`src/rtl/node_weight_gen_if.sv`:
```
// Handshake and result bus between the adjacency source, node_weight_gen and the
// PageRank engine that consumes nodeWeight.
interface node_weight_gen_if #(
  parameter int N     = 4,
  parameter int WIDTH = 16
);
  logic                 start;
  logic [N*N-1:0]       adj;
  logic                 busy;
  logic                 done;
  logic                 valid;
  logic [N*WIDTH-1:0]   nodeWeight;
  logic [N-1:0]         dangling;

  modport master (
    output start, adj,
    input  busy, done, valid, nodeWeight, dangling
  );

  modport slave (
    input  start, adj,
    output busy, done, valid, nodeWeight, dangling
  );
endinterface

```
`src/rtl/node_weight_gen.sv`:
```
// Per-node out-link weight 1/outdeg(j) in unsigned Q0.WIDTH, computed node by node
// with one shared restoring divider; results are committed as a whole vector.
//
// state   | meaning
// IDLE    | waiting for start; adj is latched on the accepting edge
// COUNT   | popcount of column j into deg, divider operands loaded
// DIV     | WIDTH+1 restoring-division steps of 2^WIDTH / deg
// WRITE   | weight of node j written to the shadow vector
// DONE    | shadow vector copied to the outputs, done pulsed
module node_weight_gen #(
  parameter int N     = 4,
  parameter int WIDTH = 16
) (
  input  logic             clk,
  input  logic             reset,
  node_weight_gen_if.slave bus
);

  localparam int JW = (N > 1) ? $clog2(N) : 1;
  localparam int DW = $clog2(N + 1);
  localparam int CW = $clog2(WIDTH + 2);

  typedef enum logic [2:0] {
    S_IDLE  = 3'd0,
    S_COUNT = 3'd1,
    S_DIV   = 3'd2,
    S_WRITE = 3'd3,
    S_DONE  = 3'd4
  } state_t;

  state_t             state_q, state_d;
  logic [N*N-1:0]     adj_q, adj_d;
  logic [JW-1:0]      j_q, j_d;
  logic [DW-1:0]      deg_q, deg_d;
  logic [DW-1:0]      rem_q, rem_d;
  logic [WIDTH:0]     dvd_q, dvd_d;
  logic [WIDTH:0]     quo_q, quo_d;
  logic [CW-1:0]      cnt_q, cnt_d;
  logic [N*WIDTH-1:0] sh_w_q, sh_w_d;
  logic [N-1:0]       sh_dang_q, sh_dang_d;
  logic [N*WIDTH-1:0] nw_q, nw_d;
  logic [N-1:0]       dang_q, dang_d;
  logic               busy_q, busy_d;
  logic               done_q, done_d;
  logic               valid_q, valid_d;

  logic [DW-1:0]      pop;
  logic [DW:0]        rem_sh;
  logic [DW-1:0]      rem_diff;
  logic [WIDTH-1:0]   weight;

  always_comb begin
    state_d   = state_q;
    adj_d     = adj_q;
    j_d       = j_q;
    deg_d     = deg_q;
    rem_d     = rem_q;
    dvd_d     = dvd_q;
    quo_d     = quo_q;
    cnt_d     = cnt_q;
    sh_w_d    = sh_w_q;
    sh_dang_d = sh_dang_q;
    nw_d      = nw_q;
    dang_d    = dang_q;
    busy_d    = busy_q;
    done_d    = 1'b0;
    valid_d   = valid_q;

    pop = '0;
    for (int i = 0; i < N; i++) begin
      for (int k = 0; k < N; k++) begin
        if (JW'(k) == j_q && adj_q[i*N+k]) pop = pop + DW'(1);
      end
    end

    rem_sh   = {rem_q, dvd_q[WIDTH]};
    rem_diff = rem_sh[DW-1:0] - deg_q;

    // deg=1 yields exactly 2^WIDTH, the only quotient with the top bit set
    if (deg_q == '0)      weight = '0;
    else if (quo_q[WIDTH]) weight = '1;
    else                  weight = quo_q[WIDTH-1:0];

    case (state_q)
      S_IDLE: begin
        busy_d = bus.start;
        if (bus.start) begin
          adj_d   = bus.adj;
          j_d     = '0;
          state_d = S_COUNT;
        end
      end
      S_COUNT: begin
        deg_d   = pop;
        dvd_d   = {1'b1, {WIDTH{1'b0}}};
        rem_d   = '0;
        quo_d   = '0;
        cnt_d   = CW'(WIDTH);
        state_d = S_DIV;
      end
      S_DIV: begin
        dvd_d = {dvd_q[WIDTH-1:0], 1'b0};
        if (rem_sh >= {1'b0, deg_q}) begin
          rem_d = rem_diff;
          quo_d = {quo_q[WIDTH-1:0], 1'b1};
        end else begin
          rem_d = rem_sh[DW-1:0];
          quo_d = {quo_q[WIDTH-1:0], 1'b0};
        end
        if (cnt_q == '0) state_d = S_WRITE;
        else             cnt_d   = cnt_q - CW'(1);
      end
      S_WRITE: begin
        for (int k = 0; k < N; k++) begin
          if (JW'(k) == j_q) begin
            sh_w_d[k*WIDTH +: WIDTH] = weight;
            sh_dang_d[k]             = (deg_q == '0);
          end
        end
        if (j_q == JW'(N - 1)) begin
          state_d = S_DONE;
        end else begin
          j_d     = j_q + JW'(1);
          state_d = S_COUNT;
        end
      end
      S_DONE: begin
        nw_d    = sh_w_q;
        dang_d  = sh_dang_q;
        done_d  = 1'b1;
        valid_d = 1'b1;
        busy_d  = 1'b1;
        state_d = S_IDLE;
      end
      default: begin
        busy_d  = 1'b0;
        state_d = S_IDLE;
      end
    endcase
  end

  always_ff @(posedge clk or negedge reset) begin
    if (!reset) begin
      state_q   <= S_IDLE;
      adj_q     <= '0;
      j_q       <= '0;
      deg_q     <= '0;
      rem_q     <= '0;
      dvd_q     <= '0;
      quo_q     <= '0;
      cnt_q     <= '0;
      sh_w_q    <= '0;
      sh_dang_q <= '0;
      nw_q      <= '0;
      dang_q    <= '0;
      busy_q    <= 1'b0;
      done_q    <= 1'b0;
      valid_q   <= 1'b0;
    end else begin
      state_q   <= state_d;
      adj_q     <= adj_d;
      j_q       <= j_d;
      deg_q     <= deg_d;
      rem_q     <= rem_d;
      dvd_q     <= dvd_d;
      quo_q     <= quo_d;
      cnt_q     <= cnt_d;
      sh_w_q    <= sh_w_d;
      sh_dang_q <= sh_dang_d;
      nw_q      <= nw_d;
      dang_q    <= dang_d;
      busy_q    <= busy_d;
      done_q    <= done_d;
      valid_q   <= valid_d;
    end
  end

  assign bus.busy       = busy_q;
  assign bus.done       = done_q;
  assign bus.valid      = valid_q;
  assign bus.nodeWeight = nw_q;
  assign bus.dangling   = dang_q;

endmodule

```
`src/flat_wrapper.sv`:
```
// flat-port wrapper written by rule: the top's interface ports become plain ports
module node_weight_gen_flat 
#(
  parameter int N     = 4,
  parameter int WIDTH = 16
)
  (clk, reset, bus_start, bus_adj, bus_busy, bus_done, bus_valid, bus_nodeWeight, bus_dangling);
  node_weight_gen_if #(.N(N), .WIDTH(WIDTH)) bus_i ();
  input  logic clk;
  input  logic reset;
  input wire logic [$bits(bus_i.start)-1:0] bus_start;
  input wire logic [$bits(bus_i.adj)-1:0] bus_adj;
  output wire logic [$bits(bus_i.busy)-1:0] bus_busy;
  output wire logic [$bits(bus_i.done)-1:0] bus_done;
  output wire logic [$bits(bus_i.valid)-1:0] bus_valid;
  output wire logic [$bits(bus_i.nodeWeight)-1:0] bus_nodeWeight;
  output wire logic [$bits(bus_i.dangling)-1:0] bus_dangling;
  assign bus_i.start = bus_start;
  assign bus_i.adj = bus_adj;
  assign bus_busy = bus_i.busy;
  assign bus_done = bus_i.done;
  assign bus_valid = bus_i.valid;
  assign bus_nodeWeight = bus_i.nodeWeight;
  assign bus_dangling = bus_i.dangling;
  node_weight_gen #(.N(N), .WIDTH(WIDTH)) u_core (.clk(clk), .reset(reset), .bus(bus_i));
endmodule
```
`config.mk`:
```
export PLATFORM = asap7
export DESIGN_NAME = node_weight_gen_flat
export DESIGN_NICKNAME = d
export VERILOG_FILES = /design/src/rtl/node_weight_gen_if.sv /design/src/rtl/node_weight_gen.sv /design/src/flat_wrapper.sv
export SDC_FILE = /design/constraint.sdc
export NUM_CORES = 1
export LEC_CHECK = 0
export BUFFER_PORTS_ARGS = -buffer_cell BUFx2_ASAP7_75t_R
export CORE_ASPECT_RATIO = 2
export CORE_UTILIZATION = 61
export CORNER = BC
export CTS_BUF_LIST = BUFx8_ASAP7_75t_R
export DETAILED_ROUTE_END_ITERATION = 7
export GPL_TIMING_DRIVEN = 0
export PLACE_DENSITY = 0.83
export SLEW_MARGIN = 30
export SYNTH_ARGS = -nofsm -noshare
export SYNTH_HDL_FRONTEND = slang
export SYNTH_SLANG_ARGS = --single-unit
```
`constraint.sdc`:
```
# times in ps, capacitances in fF
create_clock -name clk -period 440 [get_ports clk]
set_input_delay 44 -clock clk [delete_from_list [all_inputs] [get_ports clk]]
set_output_delay 44 -clock clk [all_outputs]
set_load 1 [all_outputs]
```
-- Yosys cells after proc, flatten, opt, wreduce, memory -nomap -nowiden
Index checks and enable logic that the tools add are counted.
- $add $sub $neg: 18
- order comparisons: 1
- eq/ne operators: 12
- multiplexer cells: 34
- reductions and logical operators: 31
- operators by type and width (cell ; count):
    one-hot mux 17 bit (2 select lines) ; 2
    two-way mux 3 bit ; 19
    adder 3 x 1 -> 3 bit, second input constant ; 14
    two-way mux 16 bit ; 2
    logical AND 1 bit ; 16
    AND reduction 2 bit ; 7
    one-hot mux 3 bit (4 select lines) ; 1
    one-hot mux 5 bit (2 select lines) ; 1
    equality test 3 x 2 -> 1 bit, second input constant ; 2
    logical NOT 3 bit ; 2
    inequality test 2 bit, second input constant ; 3
    one-hot mux 3 bit (2 select lines) ; 1
    logical NOT 5 bit ; 1
    two-way mux 5 bit ; 1
    subtractor 5 x 1 -> 5 bit, second input constant ; 1
    equality test 2 bit, first input constant ; 2
    greater-or-equal comparator 4 x 3 -> 1 bit ; 1
    two-way mux 2 bit ; 2
    one-hot mux 2 bit (2 select lines) ; 1
    nonzero test 2 bit ; 2
    equality test 3 x 1 -> 1 bit, second input constant ; 1
    equality test 3 bit, second input constant ; 1
    two-way mux 1 bit ; 3
    one-hot mux 1 bit (3 select lines) ; 1
    other kinds (9) ; 9
- register bits: 205
- output and inout bits: 71
- word-level logic and storage cells: 117

-- Logic depth before layout (Yosys ltp)
Gate-level depths: netlist of run 1.
- depth in word-level cells: 33
- depth in mapped cells: 14

-- Least setup slack after synthesis of run 1
No wires, ideal clock.
- path type: register -> register
- start: register u_core.j_q[1]
- end: register u_core.deg_q[2]
- setup time: 15.5 ps
- arrival time: 377.7 ps
- slack: 46.8 ps
- cell stages (with the launch flop): 14
- buffers on the path: 1
- path through: DFFASRHQNx1 > BUFx6f > NAND2x1 > OA211x2 > AO21x1 > FAx1 > INVx1 > XNOR2x2 > AOI211x1 > OR4x2 > FAx1 > INVx1 > OR4x2 > AOI22x1
- cells in the longest elaborated chain, start to end: 33
- elaborated cells between the ends (all ways): 51
- classes of those cells: add/sub (15); eq/ne (3); mux (16); reduce/logical (17)
- ends and longest elaborated chain (element ; line ; RTL):
    start: declaration ; node_weight_gen.sv:33 ; logic [JW-1:0] j_q, j_d;
    start signal: assignment ; node_weight_gen.sv:162 ; j_q <= j_d;
    logical NOT 2 bit ; node_weight_gen.sv:72 ; if (JW'(k) == j_q && adj_q[i*N+k]) pop = pop + DW'(1);
    logical AND 1 bit ; node_weight_gen.sv:72 ;
    two-way mux 1 bit ; node_weight_gen.sv:72 ;
    adder 1 x 1 -> 2 bit ; node_weight_gen.sv:72 ;
    two-way mux 3 bit ; node_weight_gen.sv:72 ;
    adder 3 x 1 -> 3 bit ; node_weight_gen.sv:72 ;
    two-way mux 3 bit ; node_weight_gen.sv:72 ;
    adder 3 x 1 -> 3 bit ; node_weight_gen.sv:72 ;
    [... 17 more ...] ; -- ;
    adder 3 x 1 -> 3 bit ; node_weight_gen.sv:72 ;
    two-way mux 3 bit ; node_weight_gen.sv:72 ;
    adder 3 x 1 -> 3 bit ; node_weight_gen.sv:72 ;
    two-way mux 3 bit ; node_weight_gen.sv:72 ;
    adder 3 x 1 -> 3 bit ; node_weight_gen.sv:72 ;
    two-way mux 3 bit ; node_weight_gen.sv:72 ;
    adder 3 x 1 -> 3 bit ; node_weight_gen.sv:72 ;
    two-way mux 3 bit * ; node_weight_gen.sv:72 ;
    end signal: assignment ; node_weight_gen.sv:163 ; deg_q <= deg_d;
    end: declaration ; node_weight_gen.sv:34 ; logic [DW-1:0] deg_q, deg_d;
Every way passes the cells marked *; elsewhere a longest branch is shown, timed or not.
A chain may end at the register's enable or synchronous reset.

-- Final worst setup path of run 1
Ends and elaborated chain as after synthesis.

==> results of run 1 <==
-- per-layer routing --
metal,share of wire [%],vias up,wire [µm]
M7,0,-,0
M6,0,0,0
M5,3.4,0,77
M4,7.6,68,173
M3,59,414,1335
M2,30,4384,684
M1,-,2896,-
-- cells in the mapped netlist --
master,number
MAJx2,1
AO32x1,1
AND4x2,1
INVx2,1
NAND3x1,1
INVx1,90
OAI21x1,5
XOR2x2,2
OR3x2,4
AOI22x1,1
AND4x1,1
OR3x1,6
AND3x1,10
TIEHIx1,1
AND2x2,3
OA21x2,92
XNOR2x2,3
AOI211x1,1
XNOR2x1,1
OA22x2,2
BUFx4f,1
AND2x4,1
NAND2x2,1
AO211x2,2
BUFx2,34
OAI22x1,23
AO21x2,1
NOR2x1,77
AOI21x1,17
NAND2x1,95
AO21x1,78
BUFx6f,2
OR2x2,6
AO31x2,3
DFFASRHQNx1,189
FAx1,3
BUFx3,9
OR4x2,2
OA211x2,3
-- registers in the layout, indices dropped and copies added (netlist names) --
register,count
u_core.state_q,3
u_core.bus.dangling,4
u_core.bus.valid,1
u_core.rem_q,3
u_core.deg_q,3
u_core.bus.busy,1
u_core.sh_dang_q,4
u_core.quo_q,17
u_core.bus.done,1
u_core.j_q,2
u_core.adj_q,16
u_core.cnt_q,5
u_core.sh_w_q,64
u_core.dvd_q,1
u_core.bus.nodeWeight,64
-- cell usage in the layout (no fill, tap or decap), types with 3 or more instances in the layout --
master,instances
BUFx2,123
OR2x2,6
AO21x1,78
BUFx8,18
AOI21x1,17
AND2x2,3
XNOR2x2,3
INVx2,3
NOR2x1,77
NAND2x1,95
INVx3,4
OA211x2,3
BUFx6f,3
TIEHIx1,189
DFFASRHQNx1,189
INVx1,94
OAI22x1,23
OR3x2,4
OA21x2,92
AND3x1,10
BUFx3,11
FAx1,3
AO31x2,3
OAI21x1,5
OR3x1,6
-- timing repair --
item | 4_1_cts | 5_1_grt
endpoints found under the setup margin | 0 | 1
endpoints found under the hold margin | 30 | 0
setup buffers | 0 | 2
hold buffers | 1 | 0
-- kinds of logic after synthesis --
family / after synthesis
XOR/XNOR: 6
other: 1
adder cells (fa/ha/maj): 4
buffers and inverters: 137
AO/OA/AOI/OAI: 229
flip-flops: 189
AND/OR/NAND/NOR: 208
-- where the power goes --
| group | switching (µW) | internal [µW] | total (µW) |
|---|---|---|---|
| registers | 158 | 902 | 1060 |
| clock network | 227 | 199 | 426 |
| logic | 663 | 668 | 1330 |
-- path summary, 6_finish.rpt --
kind / end / slack, ps / cells past startpoint
setup / recovery: u_core.deg_q[2] / 46 / 14
hold / removal: u_core.adj_q[8] / 4 / 2
setup reg to reg: u_core.deg_q[2] / 46 / 14
hold reg to reg: u_core.bus.valid / 38 / 1
max in group asynchronous: u_core.sh_w_q[10] / 306 / 4
min in group asynchronous: u_core.bus.nodeWeight[25] / 6 / 2
-- critical path: stages, from the launching register on --
cell and delay (ps):
DFFASRHQNx1 56, BUFx6f 23, NAND2x1 6, OA211x2 25, AO21x1 20, FAx1 31
BUFx3 18, INVx1 13, XNOR2x2 27, AOI211x1 22, OR4x2 37, FAx1 43
INVx1 10, OR4x2 32, AOI22x1 12
-- area by class of cell --
cell class	count	area, µm²
repair buffers	94	7.450
multi-input cells	447	44.75
flip-flops and latches	189	71.65
clock inverters	14	0.9623
clock buffers	18	3.149
plain buffers	46	3.674
well taps	148	4.316
tie cells	189	8.267
fillers	1062	52.47
inverters	91	3.995
-- stage by stage --
stage / util (%) / hold WS (ps)
after detailed placement: 71.68 / 37.17
after global placement: 71.32 / 37.54
after floorplan: - / 27.10
after CTS: 73.76 / 2.620
after global routing: 73.85 / 0.3568
final: 73.85 / 3.736
==> out/qor.yml, run 1 <==
cells_and_area:
  diodes: 0
  synthToLayoutAreaGrowth_pct: 19.42
  fin_cells: 1236
  finalInstanceArea_um2: 148.2
  finalNetCount: 1097
  drive_gt1_share_pct: 27.21
timing:
  finalCriticalPeriod_ps: 393.8
  final_max_slew_viol_count: 0
  hold_viol_final: 0
  setup_viol: 0
  rsz0062_at_grt: "false"
  finClkSkew_ps: 5.034
  setup_tns_ps: 0
  fin_crit_sh_pct: 89.50
  worstMarginPinSlew_ps: 166.3
  fmax_mhz: 2539
  setup_ws_ps: 46.22
  slew-limit-headroom_pct: 48.03
logic_synthesis:
  synth-simple-area-share_pct: 14.94
  yosys_warnings: 1
  synth-compound-area-share_pct: 19.73
  synth_area_um2: 124.1
  synth_xor_area_share_pct: 0.7871
  yosysSeqAreaShare_pct: 57.73
  synth_adder_area_share_pct: 0.5992
  synth_area_leaders: "DFFASRHQNx1 (58%), OA21x2 (7.6%), NAND2x1 (6.7%), AO21x1 (5.5%), NOR2x1 (5.4%)"
  synth_comb_area_leader: "compound AO/OA/AOI/OAI gates"
  syn-instance-count: 774
  yosysUniqueCellTypes: 39
  synth_seq_cells: 189
  synthDominantCellAreaShare_pct: 57.73
  yosysTopAreaCell: "DFFASRHQNx1"
  synth.avg_cell_area_um2: 0.1603
drt:
  drc_errors: 0
  ant_nets: 0
  wire_per_inst_um: 1.837
  drt-pass1-iter-count: 4
  num_vias: 7762
  drt-initial-drc-count: 158
  wl_um: 2271
  vias_per_cell: 6.280
floorplan:
  ios: 90
  dieWidth_um: 12.09
  rows: 74
  fp.dieArea_um2: 267.9
  core_area_um2: 200.7
  die_h_um: 22.17
  start_util_pct: 61.84
global_route:
  use_m2_pct: 20.56
  overflow: 0
  grt_pass1_vias: 7326
  top_usage_layer: "M3"
  grt_usage_pct: 10.80
  grt_pass1_wl_um: 3683
  grt_max_degree: 84
  grtUsagem4_pct: 2.741
  use_m3_pct: 25.73
critical_path:
  endpoint_kind: "flip-flop"
  worstPathArrival_ps: 429
  path_class: "flip-flop to flip-flop"
  start_kind: "flip-flop"
  crit_path_start: "u_core.j_q[1]"
  cp.required_ps: 475
  timing.rr.start: "u_core.j_q[1]"
  cp_max_fo: 10
clocking:
  ctsResizeCount: 0
  path_clk_slew_ps: 16
  insertion_delay_ps: 51
  clock_path_buffers: 2
  cts_tree: "built"
  cts_inserted_buffers: 17
  cts.htree.levels: 4
  cts.sink_count: 189
  cts_root_buffer: "BUFx8"
power_and_ir_drop:
  power_uw: 2816
  power_leakage_uw: 0.06613
  vdd_ir_drop_max_v: 0.005607
  power.density_mw_per_mm2: 19000
place:
  port_buffers: 89
  postPlaceCellArea_um2: 143.8
  dp_hpwl_um: 1735
  pre_cts_ws_ps: 19.09
  place_congestion: 0.5667
  place_inst: 1201
min_path:
  min_from: "bus_adj[8]"
  hp-class: "input pin to flip-flop"
run:
  cap_violations: 0
run_status:
  status: "finished clean"
Power figures use the tool's default switching activity.
==> run 2: changes to the inputs <==
--- a/config.mk
+++ b/config.mk
@@ -5,14 +5,16 @@
 export SDC_FILE = /design/constraint.sdc
 export NUM_CORES = 1
 export LEC_CHECK = 0
+export ABC_AREA = 1
 export BUFFER_PORTS_ARGS = -buffer_cell BUFx2_ASAP7_75t_R
 export CORE_ASPECT_RATIO = 2
-export CORE_UTILIZATION = 61
+export CORE_UTILIZATION = 45
 export CORNER = BC
 export CTS_BUF_LIST = BUFx8_ASAP7_75t_R
+export CTS_CLUSTER_DIAMETER = 10
 export DETAILED_ROUTE_END_ITERATION = 7
 export GPL_TIMING_DRIVEN = 0
-export PLACE_DENSITY = 0.83
+export PLACE_DENSITY = 0.65
 export SLEW_MARGIN = 30
 export SYNTH_ARGS = -nofsm -noshare
 export SYNTH_HDL_FRONTEND = slang
==> out/qor.yml, run 2 <==
run_status:
  status: "complete, but fails checks"
  violations: "negative setup slack"
timing:
  setup_ws_ps: -8.189
  worstMarginPinSlew_ps: 138.3
  setup_tns_ps: -15.84
  rsz0062_at_grt: "true"
  fmax_mhz: 2231
  finalCriticalPeriod_ps: 448.2
  hold_ws_ps: 6.144
  final_max_slew_viol_count: 0
  fin_crit_sh_pct: 101.9
  finClkSkew_ps: 4.298
  hold_viol_final: 0
  slew-limit-headroom_pct: 56.78
  setup_viol: 2
drt:
  wl_m4_um: 160
  vias_per_cell: 6.001
  ant_nets: 0
  wire_per_inst_um: 1.828
  wl_m3_um: 1543
  num_vias: 8395
  m2Wirelength_um: 800
  drt-initial-drc-count: 155
  drc_errors: 0
  wl_um: 2558
  drt-pass1-iter-count: 4
  top_layer: "M5"
clocking:
  cts_inserted_buffers: 17
  cts.htree.levels: 4
  cts.sink_count: 189
  cts_tree: "built"
  cts_root_buffer: "BUFx8"
  path_clk_slew_ps: 14
  insertion_delay_ps: 51
  clock_path_buffers: 2
floorplan:
  rows: 88
  start_util_pct: 45.62
  core_area_um2: 284.8
  ios: 90
  die_h_um: 26.03
  dieWidth_um: 14.02
  fp.dieArea_um2: 364.8
logic_synthesis:
  yosysTopAreaCell: "DFFASRHQNx1"
  synth_area_um2: 129.9
  synth_common_cells: "DFFASRHQNx1 (189), AO21x1 (163), INVx1 (157)"
  yosysUniqueCellTypes: 33
  yosys_warnings: 1
  synth.avg_cell_area_um2: 0.1465
  synth_area_leaders: "DFFASRHQNx1 (55%), AO21x1 (11%), NOR2x1 (8.8%), INVx1 (5.3%), OAI21x1 (2.9%)"
  synth_ff_type: "DFFASRHQNx1"
  synthDominantCellAreaShare_pct: 55.14
  syn-instance-count: 887
  synth_seq_cells: 189
  async_flop_share_pct: 100.0
  yosysSeqAreaShare_pct: 55.14
  synth_most_common_cell: "DFFASRHQNx1"
run:
  cap_violations: 0
global_route:
  grt_pass1_wl_um: 4128
  grt_usage_pct: 9.091
  grt_max_degree: 71
  grt_pass1_vias: 8122
  overflow: 0
min_path:
  hp-class: "input pin to flip-flop"
  worstHoldPathCells: 2
cells_and_area:
  final_cell_mix: "DFFASRHQNx1 (189), TIEHIx1 (189), AO21x1 (162)"
  fin_cells: 1399
  fillers: 1594
  drive_gt1_share_pct: 19.79
  postLayoutCoreUtil_pct: 55.48
  synthToLayoutAreaGrowth_pct: 21.62
  diodes: 0
  finalNetCount: 1232
power_and_ir_drop:
  p_sw_uw: 1040
  power.share.switching_pct: 43.06
  clock_power_share_pct: 18.6
  power_leakage_uw: 0.07272
  power.density_mw_per_mm2: 15290
  power_frac_seq_pct: 28.9
  comb_power_share_pct: 52.5
  p_int_uw: 1376
  vdd_ir_drop_max_v: 0.004654
critical_path:
  rr_worst_depth: 22
  worstPathArrival_ps: 482
  start_kind: "flip-flop"
  cp.required_ps: 474
  cp_max_fo: 5
  endpoint_kind: "flip-flop"
  path_class: "flip-flop to flip-flop"
place:
  dp_hpwl_um: 1988
  pre_cts_ws_ps: -111.3
  place_inst: 1343
  place_congestion: 0.5507
  port_buffers: 89
run 2: changes by cell type after synthesis, moves of 6 or more:
cell     previous run  this run
AO32x1              1        19
AO21x1             78       163
NOR2x1             77       131
BUFx3               9         0
AND3x1             10        34
AOI21x1            17        30
BUFx2              34        46
NAND2x1            95        23
OAI22x1            23         3
AND2x2              3         9
OA21x2             92        19
INVx1              90       157
OAI21x1             5        32
run 2: power groups by stage:
| stage | clock (µW) | sequential [µW] | combinational (µW) |
|---|---|---|---|
| floorplan | 0 | 701 | 982 |
| global placement | 0 | 711 | 1130 |
| detailed placement | 0 | 711 | 1140 |
| CTS | 456 | 698 | 1250 |
| global route | 475 | 704 | 1330 |
| finish | 451 | 698 | 1270 |
run 2: area by class of cell:
type / instances / area (µm²) / area share, %
Sequential cell: 189 / 71.65 / 45.34
Multi-Input combinational cell: 489 / 47.39 / 29.98
Timing Repair Buffer: 116 / 9.667 / 6.117
Tie cell: 189 / 8.267 / 5.231
Inverter: 160 / 7.305 / 4.622
Tap cell: 176 / 5.132 / 3.248
Buffer: 48 / 3.820 / 2.417
Clock buffer: 19 / 3.324 / 2.104
Clock inverter: 13 / 1.487 / 0.9410
run 2: worst max-delay path: stages (launching register included):
cell	delay, ps
DFFASRHQNx1	47
BUFx12	24
AND3x1	12
AO221x1	22
AO21x2	22
FAx1	43
INVx1	24
BUFx3	18
OAI21x1	10
AOI21x1	16
OAI21x1	16
AOI21x1	17
OAI21x1	12
AOI21x1	19
INVx2	9
AOI21x1	10
OAI21x1	12
FAx1	33
BUFx3	20
INVx3	7
XOR2x1	18
NOR2x1	11
OAI21x1	9
run 2: metrics by stage:
step	power, µW	cell area [µm²]
after floorplan	1683	138.2
after global placement	1842	149.8
after detailed placement	1854	150.8
after CTS	2403	157.8
after global routing	2510	158.0
final	2416	158.0
run 2: cell families after synthesis:
group | after synthesis | share of synthesized area, %
AND/OR/NAND/NOR | 210 | 14.60
adder cells (fa/ha/maj) | 3 | 0.4713
XOR/XNOR | 7 | 0.8864
AO/OA/AOI/OAI | 269 | 20.40
other | 1 | 0.03366
flip-flops | 189 | 55.14
buffers and inverters | 208 | 8.472
run 2: worst paths after layout:
kind,slack [ps],endpoint,start
min reg2reg,39,u_core.cnt_q[4],u_core.cnt_q[4]
min,6,u_core.adj_q[14],bus_adj[14]
max,-8,u_core.deg_q[1],u_core.j_q[1]
min in group asynchronous,16,u_core.adj_q[6],reset
max reg2reg,-8,u_core.deg_q[1],u_core.j_q[1]
max in group asynchronous,351,u_core.sh_w_q[35],reset
run 2: repair_timing:
item,in CTS,in global routing
cloned,0,0
endpoints found under the hold margin,1,0
endpoints found under the setup margin,3,2
hold buffers,1,0
gates resized for setup,9,0
pin swaps,22,1
setup buffers,20,3
run 2: per-layer routing:
metal  GRT usage, %  vias up
M1                -     3271
M2            16.65     4723
M3            22.39      347
M4            2.377       54
M5            2.190        0
M6                0        0
M7                0        -
==> run 3: changes to the inputs <==
==> constraint.sdc (replaced) <==
# times in ps, capacitances in fF
create_clock -name clk -period 570 [get_ports clk]
set_input_delay 57 -clock clk [delete_from_list [all_inputs] [get_ports clk]]
set_output_delay 57 -clock clk [all_outputs]
set_load 1 [all_outputs]
==> out/qor.yml, run 3 (synthesis results as in run 2) <==
run_status:
  status: "finished clean"
drt:
  wire_per_inst_um: 1.849
  drc_errors: 0
  num_vias: 8307
  drt-pass1-iter-count: 3
  vias_per_cell: 6.041
  wl_um: 2542
  drt-initial-drc-count: 179
  ant_nets: 0
timing:
  slew-limit-headroom_pct: 43.84
  finClkSkew_ps: 4.503
  hold_viol_final: 0
  setup_ws_ps: 51.10
  rsz0062_at_grt: "false"
  finalCriticalPeriod_ps: 518.9
  fmax_mhz: 1927
  final_max_slew_viol_count: 0
  setup_viol: 0
  setup_tns_ps: 0
  worstMarginPinSlew_ps: 179.7
  fin_crit_sh_pct: 91.04
floorplan:
  start_util_pct: 45.62
  rows: 88
  core_area_um2: 284.8
  dieWidth_um: 14.02
  ios: 90
  die_h_um: 26.03
  fp.dieArea_um2: 364.8
critical_path:
  path_class: "flip-flop to flip-flop"
  worstPathArrival_ps: 554
  rrSetupSlack_ps: 51
  timing.rr.start: "u_core.j_q[0]"
  cp_max_fo: 10
  rr_worst_depth: 21
  cp.required_ps: 605
  start_kind: "flip-flop"
  endpoint_kind: "flip-flop"
  r2r_end: "u_core.deg_q[1]"
power_and_ir_drop:
  vdd_ir_drop_max_v: 0.003516
  power.density_mw_per_mm2: 11410
  power_leakage_uw: 0.06981
  power_uw: 1769
global_route:
  grt_pass1_wl_um: 4025
  grt_usage_pct: 8.878
  grt_max_degree: 80
  overflow: 0
  grt_pass1_vias: 7894
place:
  dp_hpwl_um: 1984
  port_buffers: 89
  place_congestion: 0.5510
  pre_cts_ws_ps: 25.46
clocking:
  cts.htree.levels: 4
  cts_tree: "built"
  cts_inserted_buffers: 17
  ctsHoldBuffers: 0
  clock_path_buffers: 2
  cts.sink_count: 189
  cts_root_buffer: "BUFx8"
  path_clk_slew_ps: 14
  insertion_delay_ps: 51
cells_and_area:
  fillers: 1573
  synthToLayoutAreaGrowth_pct: 19.24
  diodes: 0
  final_cell_mix: "DFFASRHQNx1 (189), TIEHIx1 (189), AO21x1 (163)"
  drive_gt1_share_pct: 17.43
  finalNetCount: 1208
run:
  cap_violations: 0
min_path:
  hp-class: "input pin to async pin"
run 3: changes by cell type in the layout (fill, tap and decap cells not counted), sizes merged:
cell / previous run / this run
CKINVDC: 2 / 0
INV: 171 / 172
BUF: 183 / 160
run 3: worst max-delay path, cell delays in order, from the launching register on:
cell	delay (ps)
DFFASRHQNx1	49
BUFx12f	19
INVx2	12
NOR2x2	14
AO221x1	24
AO21x1	20
FAx1	55
INVx1	21
NAND3x1	34
AOI21x1	18
OAI21x1	21
AOI21x1	15
OAI21x1	18
INVx1	14
OAI21x1	16
AOI21x1	11
OAI21x1	17
FAx1	55
INVx1	22
XOR2x1	22
NOR2x1	11
OAI21x1	10
run 3: routing by layer:
layer | share of wire [%] | up-vias | global-route usage (%) | wire, µm
M7 | 0 | - | 0 | 0
M6 | 0 | 0 | 0 | 0
M5 | 3.7 | 0 | 2.946 | 93
M4 | 6.1 | 53 | 2.574 | 155
M3 | 58 | 314 | 20.82 | 1477
M2 | 32 | 4716 | 16.61 | 815
M1 | - | 3224 | - | -
run 3: final cells by class:
type / count / area, µm² / share of cell area [%]
Buffer: 48 / 3.878 / 2.503
Clock buffer: 20 / 3.499 / 2.258
Clock inverter: 12 / 0.8602 / 0.5552
Inverter: 160 / 7.130 / 4.601
Multi-Input combinational cell: 489 / 47.24 / 30.49
Sequential cell: 189 / 71.65 / 46.24
Tap cell: 176 / 5.132 / 3.312
Tie cell: 189 / 8.267 / 5.335
Timing Repair Buffer: 92 / 7.290 / 4.705
run 3: power by group:
group / total, µW / internal, µW / switching [µW]
logic: 883 / 353 / 530
registers: 539 / 480 / 58.5
clock network: 347 / 168 / 179
total: 1770 / 1000 / 767
run 3: stage by stage:
step           std cells  util [%]  instance area [µm²]  hold slack [ps]
3_3_place_gp        1340     52.59                149.8            38.49
5_1_grt             1375     54.40                154.9            1.826
4_1_cts             1374     54.37                154.9            3.423
6_report            1375     54.40                154.9            2.324
2_1_floorplan       1075         -                138.2            37.56
3_5_place_dp        1342     52.84                150.5            38.92
run 3: worst max path at each step:
stage	from	end	cells past startpoint
finish	u_core.j_q[0]	u_core.deg_q[1]	21
global route	u_core.j_q[0]	u_core.deg_q[1]	21
CTS	u_core.j_q[0]	u_core.deg_q[1]	21
detailed placement	u_core.j_q[0]	u_core.deg_q[1]	21
global placement	u_core.j_q[0]	u_core.deg_q[1]	21
floorplan	u_core.j_q[0]	u_core.deg_q[1]	21
run 3: what timing repair did:
item	in CTS	in global routing
setup buffers	0	1
setup endpoints to repair	0	1
resized for setup	0	0
